<file path="src/rtl/alu_op_sequencer.sv">
// Multi-cycle sequencer for one ALU or move instruction over a 4-entry register file
// and a registered 8-bit ALU, with a start/busy/done handshake.
//
// state | meaning
// IDLE  | waiting for start; latches instruction fields on accept
// RDA   | read first source (rs for MR, rd otherwise)
// RDB   | capture first operand, read rs (register-form ALU only)
// OPND  | capture remaining operand(s)
// ALU   | one-cycle alu_en pulse with mode and operands
// WB    | write result back, load flags for ALU ops
// DONE  | one-cycle done pulse, illegal qualifies it
module alu_op_sequencer #(
  parameter int DW  = 8,
  parameter int RSW = 2
) (
  input  logic           clk,
  input  logic           rst_n,
  input  logic           start,
  input  logic [3:0]     opcode,
  input  logic [RSW-1:0] rd,
  input  logic [RSW-1:0] rs,
  input  logic [DW-1:0]  imm,
  input  logic [DW-1:0]  reg_rdata,
  input  logic [DW-1:0]  alu_result,
  input  logic           alu_zero,
  input  logic           alu_carry,
  output logic [RSW-1:0] reg_sel,
  output logic           reg_en,
  output logic           reg_rw,
  output logic [DW-1:0]  reg_wdata,
  output logic           alu_en,
  output logic [2:0]     alu_mode,
  output logic [DW-1:0]  alu_a,
  output logic [DW-1:0]  alu_b,
  output logic           busy,
  output logic           done,
  output logic           illegal,
  output logic           zero_flag,
  output logic           carry_flag
);

  typedef enum logic [2:0] {
    S_IDLE, S_RDA, S_RDB, S_OPND, S_ALU, S_WB, S_DONE
  } state_t;

  state_t         state_q, state_d;
  logic [3:0]     op_q;
  logic [RSW-1:0] rd_q, rs_q;
  logic [DW-1:0]  imm_q, a_q, b_q;
  logic           zero_q, carry_q;

  function automatic logic [2:0] mode_of(input logic [3:0] op);
    case (op)
      4'b0100, 4'b1100: mode_of = 3'b000;
      4'b0101, 4'b1101: mode_of = 3'b001;
      4'b0110, 4'b1110: mode_of = 3'b100;
      4'b1000, 4'b1001: mode_of = 3'b101;
      4'b1010, 4'b1011: mode_of = 3'b110;
      4'b0111, 4'b1111: mode_of = 3'b111;
      default:          mode_of = 3'b000;
    endcase
  endfunction

  // Opcodes 0100..1111 are all ALU ops; 11xx plus 1001/1011 take the immediate.
  logic op_alu, op_imm, op_cmp, op_mi, op_mr, op_ill;
  logic in_alu, in_mi, in_mr;

  assign op_alu = op_q[3] | op_q[2];
  assign op_imm = op_q[3] & (op_q[2] | op_q[0]);
  assign op_cmp = (op_q[2:0] == 3'b111);
  assign op_mi  = (op_q == 4'b0010);
  assign op_mr  = (op_q == 4'b0011);
  assign op_ill = (op_q[3:1] == 3'b000);

  assign in_alu = opcode[3] | opcode[2];
  assign in_mi  = (opcode == 4'b0010);
  assign in_mr  = (opcode == 4'b0011);

  always_ff @(posedge clk or negedge rst_n) begin
    if (!rst_n) begin
      state_q <= S_IDLE;
      op_q    <= '0;
      rd_q    <= '0;
      rs_q    <= '0;
      imm_q   <= '0;
      a_q     <= '0;
      b_q     <= '0;
      zero_q  <= 1'b0;
      carry_q <= 1'b0;
    end else begin
      state_q <= state_d;
      case (state_q)
        S_IDLE: begin
          if (start) begin
            op_q  <= opcode;
            rd_q  <= rd;
            rs_q  <= rs;
            imm_q <= imm;
          end
        end
        S_RDB: a_q <= reg_rdata;
        S_OPND: begin
          if (op_mr) begin
            a_q <= reg_rdata;
          end else if (op_imm) begin
            a_q <= reg_rdata;
            b_q <= imm_q;
          end else begin
            b_q <= reg_rdata;
          end
        end
        S_WB: begin
          if (op_alu) begin
            zero_q  <= alu_zero;
            carry_q <= alu_carry;
          end
        end
        default: ;
      endcase
    end
  end

  always_comb begin
    state_d   = state_q;
    reg_sel   = '0;
    reg_en    = 1'b0;
    reg_rw    = 1'b0;
    reg_wdata = '0;
    alu_en    = 1'b0;
    alu_mode  = 3'b000;
    alu_a     = '0;
    alu_b     = '0;
    done      = 1'b0;
    illegal   = 1'b0;
    case (state_q)
      S_IDLE: begin
        if (start) begin
          if (in_alu || in_mr) state_d = S_RDA;
          else if (in_mi)      state_d = S_WB;
          else                 state_d = S_DONE;
        end
      end
      S_RDA: begin
        reg_en  = 1'b1;
        reg_rw  = 1'b1;
        reg_sel = op_mr ? rs_q : rd_q;
        state_d = (op_alu && !op_imm) ? S_RDB : S_OPND;
      end
      S_RDB: begin
        reg_en  = 1'b1;
        reg_rw  = 1'b1;
        reg_sel = rs_q;
        state_d = S_OPND;
      end
      S_OPND: state_d = op_mr ? S_WB : S_ALU;
      S_ALU: begin
        alu_en   = 1'b1;
        alu_mode = mode_of(op_q);
        alu_a    = a_q;
        alu_b    = b_q;
        state_d  = S_WB;
      end
      S_WB: begin
        if (op_alu) begin
          alu_a = a_q;
          alu_b = b_q;
          // compares only update flags
          if (!op_cmp) begin
            reg_en    = 1'b1;
            reg_sel   = rd_q;
            reg_wdata = alu_result;
          end
        end else begin
          reg_en    = 1'b1;
          reg_sel   = rd_q;
          reg_wdata = op_mi ? imm_q : a_q;
        end
        state_d = S_DONE;
      end
      S_DONE: begin
        done    = 1'b1;
        illegal = op_ill;
        state_d = S_IDLE;
      end
      default: state_d = S_IDLE;
    endcase
  end

  assign busy       = (state_q != S_IDLE) && (state_q != S_DONE);
  assign zero_flag  = zero_q;
  assign carry_flag = carry_q;

endmodule

</file>
<file path="config.mk">
export PLATFORM = asap7
export DESIGN_NAME = alu_op_sequencer
export DESIGN_NICKNAME = d
export VERILOG_FILES = /design/src/rtl/alu_op_sequencer.sv
export SDC_FILE = /design/constraint.sdc
export NUM_CORES = 1
export LEC_CHECK = 0
export ABC_AREA = 1
export BUFFER_PORTS_ARGS = -buffer_cell BUFx2_ASAP7_75t_R
export CORE_UTILIZATION = 30
export CORNER = BC
export DETAILED_ROUTE_END_ITERATION = 8
export GPL_TIMING_DRIVEN = 0
export SLEW_MARGIN = 25
export SYNTH_ARGS = -nofsm -noshare
export SYNTH_HDL_FRONTEND = slang
export SYNTH_SLANG_ARGS = --single-unit
</file>
<file path="constraint.sdc">
# times in ps, capacitances in fF
create_clock -name clk -period 260 [get_ports clk]
set_clock_uncertainty 5 [all_clocks]
set_input_delay 26 -clock clk [delete_from_list [all_inputs] [get_ports clk]]
set_output_delay 26 -clock clk [all_outputs]
set_load 1 [all_outputs]
</file>
# [Word level (Yosys, flattened, before mapping)]
# Memories as Yosys holds them, arrays and structs flattened.
# Index checks and enable logic that the tools add are counted.
[op_classes] eq_ne=14 muxes=30 n_bitwise=5 n_reduce_logical=13
[op_table] cell="$mux 8" n=9
[op_table] cell="$pmux 8 s2" n=3
[op_table] cell="$pmux 3 s6" n=1
[op_table] cell="$eq 4x2->1 const B" n=4
[op_table] cell="$eq 3x3->1 const B" n=4
[op_table] cell="$mux 3" n=3
[op_table] cell="$mux 1" n=8
[op_table] cell="$mux 2" n=4
[op_table] cell="$reduce_and 2->1" n=4
[op_table] cell="$eq 3x2->1 const B" n=2
[op_table] cell="$logic_not 3->1" n=2
[op_table] cell="$ne 3x3->1 const B" n=2
[op_table] cell="$pmux 2 s3" n=1
[op_table] cell="$eq 3x1->1 const B" n=1
[op_table] cell="$or 1x1->1" n=3
[op_table] cell="$reduce_bool 3->1" n=1
[op_table] cell="$logic_and 1x1->1" n=2
[op_table] cell="$ne 2x2->1 const B" n=1
[op_table] cell="$pmux 1 s2" n=1
[op_table] cell="$reduce_bool 2->1" n=1
[op_table] cell="$reduce_or 2->1" n=1
[op_table] cell="$and 1x1->1" n=1
[op_table] cell="$logic_not 1->1" n=1
[op_table] cell="$logic_or 1x1->1" n=1
[op_table] cell="$not 1->1" n=1
[totals] regBits=37 mem_bits_ro=48 inputBits=37 out_inout_bits=37 elab_cells=72 mem_count=1
[memory_table] name="(no name shown)" words=16 word_bits=3 read_ports=1 rd_clocked_by_memory_dff=0 wr=0 line="53" source="case (op)"

# [Longest topological paths before layout]
# Gate-level depths: netlist (run 1).
[logic_depth] word_depth=6 mapped_depth=7 mapped_depth_nobuf=6

# [Worst setup path before layout (run 1)]
# OpenSTA, ideal clock, no wires.
[synth_path] path_kind="register to output" startpoint="register state_q[1]" endpoint="output port alu_a[0]" t_arrival_ps=169.8 t_required_ps=229.0 slack_ps=59.2 path_stages_with_launch=8 path_buffers=1 path_cell_list="DFFASRHQNx1 > INVx3 > NOR2x2 > NAND2x2 > NOR2x2 > NOR2x2 > BUFx12f > NOR2x2"
[synth_between] elab_chain_cells=2 elab_cells_between_ends=3 classes_between="eq/ne: 2; mux: 1"
[synth_rtl] item="start, declared" line="46" source="state_t state_q, state_d;"
[synth_rtl] item="start signal, assigned" line="91" source="state_q <= state_d;"
[synth_rtl] item="$eq 3x3->1" line="135" source="case (state_q)"
[synth_rtl] item="$pmux 8 s2 (*)" line="135"
[synth_rtl] item="end, declared" line="33" source="output logic [DW-1:0] alu_a,"
# Every way passes the cells marked *; elsewhere a longest branch is shown, timed or not.

# [Worst setup path in the final report (run 1)]
[layout_path] startpoint="register op_q[1]" endpoint="output port reg_sel[0]"
[layout_between] elab_chain_cells=4 elab_cells_between_ends=6 classes_between="eq/ne: 2; mux: 4"
[layout_rtl] item="start, declared" line="47" source="logic [3:0] op_q;"
[layout_rtl] item="start signal, assigned" line="95" source="op_q <= opcode;"
[layout_rtl] item="$eq 3x3->1" line="70" source="assign op_cmp = (op_q[2:0] == 3'b111);"
[layout_rtl] item="$mux 2" line="168" source="if (!op_cmp) begin"
[layout_rtl] item="$mux 2" line="164" source="if (op_alu) begin"
[layout_rtl] item="$pmux 2 s3 (*)" line="135"
[layout_rtl] item="end, declared" line="27" source="output logic [RSW-1:0] reg_sel,"
# Marks and branches as above.

==> results of run 1 <==
## sequential cells by signal (all words and copies together), names as in the netlist
signal	flops
b_q	8
carry_flag	1
state_q	3
zero_flag	1
a_q	8
op_q	4
imm_q	8
rd_q	2
rs_q	2
## where the power goes
group	total, mW	internal [mW]	switching [mW]
Sequential	0.493	0.375	0.117
Clock	0.142	0.0702	0.0722
Combinational	1.05	0.465	0.583
## kinds of logic after synthesis
kind of cell           count (synthesis)  share of synthesized area (%)
DFF                                   37                           35.7
buffers and inverters                 45                           7.58
AOI/OAI and AO/OA                     80                           21.9
and+or+nand+nor                      134                           34.7
other                                  1                          0.111
## critical path, delay by kind of cell (launching register included)
kind	cells	cell delay (ps)
compound gates	1	15
flops	1	55
buf+inv	3	62
simple gates	4	43
## per-stage QoR
stage / setup slack [ps] / power [mW] / utilization [%]
6_report: 8.45 / 1.68 / 40.4
3_5_place_dp: 27.9 / 1.50 / 37.6
2_1_floorplan: 59.2 / 1.32 / -
4_1_cts: 1.91 / 1.67 / 40.0
3_3_place_gp: 30.1 / 1.49 / 37.6
5_1_grt: 0.159 / 1.75 / 40.4
## synthesized netlist by cell type
cell,number,area [um^2]
NAND2x1,61,5.34
DFFASRHQNx1,37,14.0
NOR2x1,32,2.80
OAI21x1,30,3.50
INVx1,27,1.18
AO21x1,20,1.75
OA21x2,20,2.04
NOR2x2,15,2.19
NAND3x1,9,1.44
AND2x2,7,0.612
AOI21x1,6,0.700
NAND2x2,5,0.729
BUFx2,4,0.292
INVx2,4,0.233
OAI22x1,4,0.583
AND3x1,3,0.262
BUFx3,3,0.262
BUFx6f,3,0.437
AND2x4,1,0.146
AND4x1,1,0.102
BUFx12f,1,0.262
BUFx4f,1,0.117
INVx3,1,0.0729
INVx6,1,0.117
TIEHIx1,1,0.0437
## layer usage
layer / track usage, % / share of wire, %
M6: 0 / 0
M7: 0 / 0
M3: 12.7 / 49
M2: 13.0 / 38
M4: 2.31 / 7.4
M5: 2.00 / 4.7
## area by class of cell
cell class                      instances  area [um^2]
Fill cell                             687         77.0
Multi-Input combinational cell        214         22.2
Sequential cell                        37         14.0
Timing Repair Buffer                  108         8.06
Tap cell                               84         2.45
Inverter                               33         1.62
Tie cell                               37         1.62
Buffer                                 12         1.39
Clock buffer                            7        0.758
Clock inverter                          1       0.0729
## what timing repair did
item / CTS / global route
setup buffers: 4 / 5
hold buffers: 25 / 1
pin swaps: 1 / 0
endpoints found under the hold margin: 25 / 2
resized for setup: 1 / 1
endpoints found under the setup margin: 16 / 5
## worst paths after layout
kind / endpoint / from / depth (start not counted)
worst min register to register: carry_flag / carry_flag / 1
min in group asynchronous: b_q[3] / rst_n / 2
worst max register to register: b_q[5] / op_q[3] / 7
worst min-delay path: state_q[2] / start / 3
worst max-delay path: reg_sel[0] / op_q[1] / 8
max in group asynchronous: imm_q[6] / rst_n / 2
==> results.json, run 1 <==
{
  "final_common_cell": "BUFx2",
  "syn_area_per_cell_um2": 0.132,
  "regToRegSetupSlack_ps": 55,
  "worst_pin_slew_ps": 124,
  "wl_m2_um": 338,
  "cp_common_cell": "NAND2x1",
  "rows": 42,
  "grt_overflow": 0,
  "grt_pass1_vias": 2919,
  "worstSetupStartpointType": "flop",
  "dp_cells": 490,
  "num_io_pins": 74,
  "cp-end-kind": "output pin",
  "cp_slowest_stage_delay_ps": 55,
  "syn_area_um2": 39.2,
  "synth_cell_type_count": 25,
  "ys_ff_latch": 37,
  "start_util_pct": 30.4,
  "die_y_um": 13.4,
  "syn_inst": 297,
  "grt_pass1_wl_um": 1400,
  "place.gp.congestion": 0.547,
  "power.leakage_nw": 27.7,
  "grt.total_usage_pct": 6.18,
  "required_ps": 229,
  "rsz0062_at_grt": "false",
  "relSlewSlack_pct": 61.2,
  "hold_path_class": "primary input to flop",
  "insertedDiodeCount": 0,
  "layout_worst_path_cycle_share_pct": 96.7,
  "wire_per_inst_um": 1.65,
  "htree_num_levels": 2,
  "wl_um": 881,
  "core_um2": 129,
  "drt_first_pass_iters": 4,
  "cts_max_path_buffers": 2,
  "cts_tree": "done",
  "holdWs_ps": 0.836,
  "grt_max_degree": 38,
  "report.final.setup_viol": 0,
  "numPortBuffers": 73,
  "dpl_cell_area_um2": 48.6,
  "crit_path_top_delay_cell": "DFFASRHQNx1",
  "wl_m3_um": 435,
  "hold_viol": 0,
  "final-instance-count-excl-fill": 533,
  "status": "complete, no violations",
  "die_area_um2": 181,
  "p_per_area_nw_per_um2": 32300,
  "fin_crit_ps": 252,
  "slew_viol_final": 0,
  "vdd_drop_max_mv": 6.22,
  "nets": 485,
  "maxCapViolations": 0,
  "vias": 2979,
  "crit_arrival_ps": 221,
  "path_cells": "BUFx3 > NOR2x1 > NAND2x1 > BUFx2 > OAI21x1 > NAND2x1 > NAND2x1 > BUFx2",
  "fmax_mhz": 3980,
  "ys_seq_area_share_pct": 35.7,
  "path_max_fanout": 10,
  "drt_iter0_markers": 18,
  "cts_buffers": 5,
  "cts-root-buf": "BUFx4",
  "synth_warnings": 1,
  "crit_type": "flop to output pin",
  "dp_hpwl_um": 719,
  "setup_tns_ps": 0,
  "final_cell_area_um2": 52.2,
  "routed_via_density": 5.59,
  "die_w_um": 13.4,
  "clock_latency_ps": 42,
  "drc": 0,
  "drive_gt1_share_pct": 40.8,
  "syn_to_final_growth_pct": 33.0,
  "final_cell_mix": "103 x BUFx2, 61 x NAND2x1, 37 x DFFASRHQNx1, 37 x TIEHIx1, 32 x NOR2x1",
  "ant_nets": 0,
  "clk_pin_slew_ps": 17,
  "m4_length_um": 65,
  "clock_sinks": 37
}
No activity file was read; power rests on OpenSTA's default activity.
==> run 2, diff against run 1 <==
--- a/config.mk
+++ b/config.mk
@@ -11,6 +11,8 @@
 export CORNER = BC
 export DETAILED_ROUTE_END_ITERATION = 8
 export GPL_TIMING_DRIVEN = 0
+export PLACE_DENSITY = 0.53
+export SETUP_SLACK_MARGIN = 30.0
 export SLEW_MARGIN = 25
 export SYNTH_ARGS = -nofsm -noshare
 export SYNTH_HDL_FRONTEND = slang
==> results.json, run 2 (synthesis gave the netlist of run 1 again) <==
{
  "postLayoutCoreUtil_pct": 43.5,
  "worst_pin_slew_ps": 121,
  "crit_path_top_delay_cell": "DFFASRHQNx1",
  "cts_max_path_buffers": 2,
  "dp_hpwl_um": 728,
  "syn_to_final_growth_pct": 43.4,
  "slew_viol_final": 0,
  "htree_num_levels": 2,
  "rsz0062_at_grt": "true",
  "rows": 42,
  "routed_via_density": 5.50,
  "nets": 510,
  "final_common_cell": "BUFx2",
  "hold_viol": 2,
  "clock_latency_ps": 42,
  "num_io_pins": 74,
  "hold_path_class": "primary input to async pin",
  "grt_max_degree": 38,
  "wl_um": 941,
  "grt.total_usage_pct": 6.59,
  "layout.area.seq_um2": 14.0,
  "cts_buffers": 5,
  "crit_type": "flop to output pin",
  "report.final.setup_viol": 0,
  "cts_tree": "done",
  "worstSetupStartpointType": "flop",
  "place.gp.congestion": 0.544,
  "vdd_drop_max_mv": 8.02,
  "grt_pass1_wl_um": 1490,
  "top_layer_used": "M5",
  "power.leakage_nw": 32.6,
  "vias": 3071,
  "finalPower_mw": 1.92,
  "final_cell_mix": "81 x BUFx2, 56 x NAND2x1, 51 x BUFx3",
  "holdWs_ps": -1.12,
  "wire_per_inst_um": 1.69,
  "grt_pass1_vias": 3033,
  "grt_overflow": 0,
  "start_util_pct": 30.4,
  "cp_common_cell": "BUFx3",
  "layout_worst_path_cycle_share_pct": 91.6,
  "cp-end-kind": "output pin",
  "path_max_fanout": 5,
  "ant_nets": 0,
  "fin_crit_ps": 238,
  "required_ps": 229,
  "reg.largest.list": "a_q x8, b_q x8, imm_q x8",
  "relSlewSlack_pct": 62.3,
  "wl_m3_um": 471,
  "p_per_area_nw_per_um2": 34100,
  "cp_slowest_stage_delay_ps": 51,
  "m4_length_um": 61,
  "drive_gt1_share_pct": 46.6,
  "die_area_um2": 181,
  "nFillCells": 676,
  "fmax_mhz": 4200,
  "violations": "hold timing",
  "cts-root-buf": "BUFx4",
  "die_w_um": 13.4,
  "multi_input_area_um2": 23.0,
  "crit_arrival_ps": 207,
  "core_um2": 129,
  "drt_iter0_markers": 51,
  "path_buf_inv": 4,
  "status": "finished with violations",
  "drt_first_pass_iters": 3,
  "wl_m2_um": 377,
  "maxCapViolations": 0,
  "clk_pin_slew_ps": 18,
  "insertedDiodeCount": 0,
  "path_cells": "BUFx3 > AND2x4 > NAND2x2 > INVx2 > NOR2x2 > BUFx6f > NOR2x1 > BUFx3",
  "crit_family": "buffers and inverters",
  "drc": 0,
  "numPortBuffers": 73,
  "die_y_um": 13.4,
  "clock_sinks": 37,
  "setup_tns_ps": 0
}
-- run 2: layer usage --
layer  vias to the layer above  track usage, %
M3                         126            13.4
M5                           0            1.74
M2                        1646            14.6
M1                        1256               -
M4                          43            2.26
M7                           -               0
M6                           0               0
-- run 2: worst register-to-register path: stages (launching register included) --
cell,delay [ps]
DFFASRHQNx1,44
BUFx6f,18
BUFx3,15
AOI21x1,33
OAI21x1,16
BUFx6f,21
INVx6,15
OAI21x1,10
NAND2x1,11
-- run 2: worst paths after layout --
| check | to | from | cells past startpoint | slack (ps) |
|---|---|---|---|---|
| min in group clk | a_q[3] | reg_rdata[3] | 4 | 1 |
| max | alu_a[4] | state_q[1] | 8 | 22 |
| min | op_q[1] | rst_n | 1 | -1 |
| max reg2reg | a_q[6] | op_q[2] | 8 | 60 |
| min reg2reg | carry_flag | carry_flag | 1 | 33 |
| max in group asynchronous | a_q[3] | rst_n | 1 | 228 |
-- run 2: layout make-up --
cell class,instances,area share (%)
buffer,12,2.88
clock buffer,7,1.74
clock inverter,1,0.156
inverter,33,3.01
multi-input combinational,214,40.9
sequential,37,24.9
tap,84,4.35
tie,37,2.88
timing repair buffer,133,19.1
-- run 2: power breakdown --
group          internal (mW)  total (mW)  switching [mW]
logic                  0.599        1.25           0.653
registers              0.375       0.489           0.114
clock network          0.100       0.178          0.0777
-- run 2: repair_timing --
action                                 CTS  global route
setup endpoints to repair               28            27
setup buffers                           25             8
hold buffers                            25             0
gates cloned                             1             1
endpoints found under the hold margin   25             0
pin swaps                               10             9
gates resized for setup                 39            10
-- run 2: per-stage QoR --
| stage | setup WS [ps] | area (um^2) | cells |
|---|---|---|---|
| 3_3_place_gp | 28.0 | 48.6 | 490 |
| 3_5_place_dp | 27.5 | 48.6 | 490 |
| 6_report | 21.9 | 56.2 | 558 |
| 5_1_grt | 15.1 | 56.2 | 558 |
| 2_1_floorplan | 59.2 | 40.8 | 333 |
| 4_1_cts | 22.3 | 55.1 | 549 |
==> run 3, diff against run 2 <==
--- a/config.mk
+++ b/config.mk
@@ -5,13 +5,12 @@
 export SDC_FILE = /design/constraint.sdc
 export NUM_CORES = 1
 export LEC_CHECK = 0
-export ABC_AREA = 1
 export BUFFER_PORTS_ARGS = -buffer_cell BUFx2_ASAP7_75t_R
 export CORE_UTILIZATION = 30
 export CORNER = BC
 export DETAILED_ROUTE_END_ITERATION = 8
 export GPL_TIMING_DRIVEN = 0
-export PLACE_DENSITY = 0.53
+export PLACE_DENSITY = 0.54
 export SETUP_SLACK_MARGIN = 30.0
 export SLEW_MARGIN = 25
 export SYNTH_ARGS = -nofsm -noshare
==> results.json, run 3 <==
{
  "reg2reg_from": "op_q[0]",
  "cts_tree": "done",
  "rsz0062_at_grt": "true",
  "setup_tns_ps": 0,
  "ys_async_sr_fraction_pct": 100,
  "hold_viol": 4,
  "routed_via_density": 5.88,
  "clk_pin_slew_ps": 18,
  "vias": 2854,
  "crit_type": "flop to output pin",
  "p_sw_share_pct": 42.5,
  "grt_pass1_vias": 2789,
  "wire_per_inst_um": 1.82,
  "pwr-share-seq_pct": 29.4,
  "vdd_drop_max_mv": 9.24,
  "synth_area_leaders": "DFFASRHQNx1 41%, NOR2x1 11%, AO21x1 7.2%",
  "place.gp.congestion": 0.567,
  "core_um2": 112,
  "reg.largest.list": "a_q x8, b_q x8, imm_q x8",
  "slew_viol_final": 0,
  "drt_iter0_markers": 28,
  "synth_top_area_cell": "DFFASRHQNx1",
  "dpl_worst_slack_ps": 47.1,
  "insertedDiodeCount": 0,
  "power_frac_comb_pct": 61.5,
  "grt_max_degree": 38,
  "status": "finished with violations",
  "nFillCells": 630,
  "p_per_area_nw_per_um2": 33600,
  "maxCapViolations": 0,
  "drive_gt1_share_pct": 45.2,
  "grt_overflow": 0,
  "cts_max_path_buffers": 2,
  "violations": "hold timing",
  "die_y_um": 12.7,
  "multi_input_area_um2": 17.9,
  "synth_cell_type_count": 30,
  "switchingPower_mw": 0.688,
  "drc": 0,
  "layout_worst_path_cycle_share_pct": 90.4,
  "ff2ff_path_depth": 7,
  "clock_sinks": 37,
  "syn_area_per_cell_um2": 0.139,
  "relSlewSlack_pct": 61.7,
  "htree_num_levels": 2,
  "fmax_mhz": 4250,
  "clock_latency_ps": 43,
  "num_io_pins": 74,
  "final-instance-count-excl-fill": 485,
  "cp-end-kind": "output pin",
  "fin_crit_ps": 235,
  "synthFlopType": "DFFASRHQNx1",
  "syn_inst": 245,
  "regToRegSetupSlack_ps": 59,
  "timing.rr.end": "b_q[4]",
  "ant_nets": 0,
  "worstSetupStartpointType": "flop",
  "rows": 39,
  "dp_cells": 432,
  "syn_area_um2": 34.1,
  "grt_pass1_wl_um": 1390,
  "power_frac_clock_pct": 9.1,
  "ys_seq_area_share_pct": 41.1,
  "report.final.setup_viol": 0,
  "cts-root-buf": "BUFx4",
  "layout.area.seq_um2": 14.0,
  "crit_arrival_ps": 204,
  "drt_first_pass_iters": 4,
  "nets": 443,
  "syn_to_final_growth_pct": 41.2,
  "required_ps": 229,
  "synth_warnings": 1,
  "synthTopCellsByCount": "44 x NOR2x1, 37 x DFFASRHQNx1, 28 x AO21x1, 24 x NAND2x1, 12 x OA21x2",
  "cts_buffers": 5,
  "ys_ff_latch": 37,
  "numPortBuffers": 73,
  "die_w_um": 12.7,
  "hold_path_class": "primary input to async pin",
  "die_area_um2": 160,
  "synth.most_common_cell": "NOR2x1",
  "start_util_pct": 30.5,
  "power.leakage_nw": 25.4,
  "path_max_fanout": 6,
  "holdWs_ps": -0.910,
  "wl_um": 881,
  "dp_hpwl_um": 677,
  "final_common_cell": "BUFx2",
  "worst_pin_slew_ps": 122,
  "p_int_mw": 0.931,
  "grt.total_usage_pct": 6.78,
  "layout_setup_ws_ps": 24.9,
  "final_cell_mix": "96 x BUFx2, 44 x NOR2x1, 37 x DFFASRHQNx1, 37 x TIEHIx1, 31 x BUFx3",
  "synthDominantCellAreaShare_pct": 41.1
}
run 3: changes by cell type after synthesis, moves of 6 or more:
| cell | change |
|---|---|
| NAND2x1 | -37 |
| OAI21x1 | -29 |
| INVx1 | -16 |
| NOR2x2 | -14 |
| NOR2x1 | +12 |
| NAND3x1 | -9 |
| AO21x1 | +8 |
| OA21x2 | -8 |
| AO32x1 | +7 |
| OAI22x1 | +6 |
| OR3x1 | +6 |
run 3: metrics by stage:
stage | hold WS [ps] | util, % | power (mW) | instance area (um^2)
3_5_place_dp | 35.8 | 38.7 | 1.38 | 43.3
2_1_floorplan | 4.10 | - | 1.19 | 35.7
3_3_place_gp | 35.7 | 38.7 | 1.37 | 43.3
4_1_cts | 0.561 | 42.5 | 1.60 | 47.6
6_report | -0.910 | 43.0 | 1.62 | 48.2
5_1_grt | 0.224 | 43.0 | 1.68 | 48.2
run 3: layout make-up:
cell class	instances	share of cell area, %
inverter	13	1.36
tap	78	4.72
multi-input combinational	177	37.2
buffer	17	3.93
clock inverter	2	0.333
clock buffer	6	1.42
timing repair buffer	118	18.6
tie	37	3.36
sequential	37	29.1
run 3: cell families (layout without fill, tap and decap cells):
kind of cell / count (synthesis) / count (layout) / share of synthesized area, %
buffers and inverters: 30 / 156 / 6.83
flip-flops: 37 / 37 / 41.1
AND/OR/NAND/NOR: 101 / 101 / 27.4
other: 1 / 37 / 0.128
AO/OA/AOI/OAI: 76 / 76 / 24.6
run 3: worst max-delay path by stage:
stage / start / to / slack (ps) / cells past startpoint
finish: op_q[2] / reg_wdata[5] / 25 / 6
global route: op_q[2] / reg_wdata[5] / 19 / 6
CTS: op_q[2] / reg_wdata[5] / 27 / 6
detailed placement: state_q[0] / alu_b[2] / 47 / 5
global placement: state_q[0] / alu_b[2] / 49 / 5
floorplan: state_q[0] / alu_a[0] / 78 / 4
run 3: timing repair:
item                                    CTS  global route
cloned                                    0             0
hold buffers                             26             2
endpoints found under the hold margin    26             2
gates resized for setup                  15             6
pin swaps                                11             4
setup buffers                            14             3
endpoints found under the setup margin   23            14
run 3: metal layers:
metal | share of wire, % | vias to the layer above | GRT usage, % | routed length (um)
M1 | - | 1124 | - | -
M2 | 42 | 1536 | 16.1 | 368
M3 | 47 | 149 | 13.2 | 415
M4 | 6.6 | 45 | 1.72 | 58
M5 | 4.3 | 0 | 2.18 | 38
M6 | 0 | 0 | 0 | 0
M7 | 0 | - | 0 | 0
run 3: critical path: stages, from the launching register on:
cell and delay (ps):
DFFASRHQNx1 47, BUFx6f 18, NOR3x1 9, OR4x1 32, NOR2x1 18, AO32x1 23
BUFx3 14
run 3: power groups by stage:
stage,Clock [mW],Combinational (mW),Sequential [mW]
finish,0.148,0.996,0.476
global route,0.157,1.04,0.483
CTS,0.149,0.978,0.476
detailed placement,0,0.891,0.485
global placement,0,0.888,0.484
floorplan,0,0.728,0.467
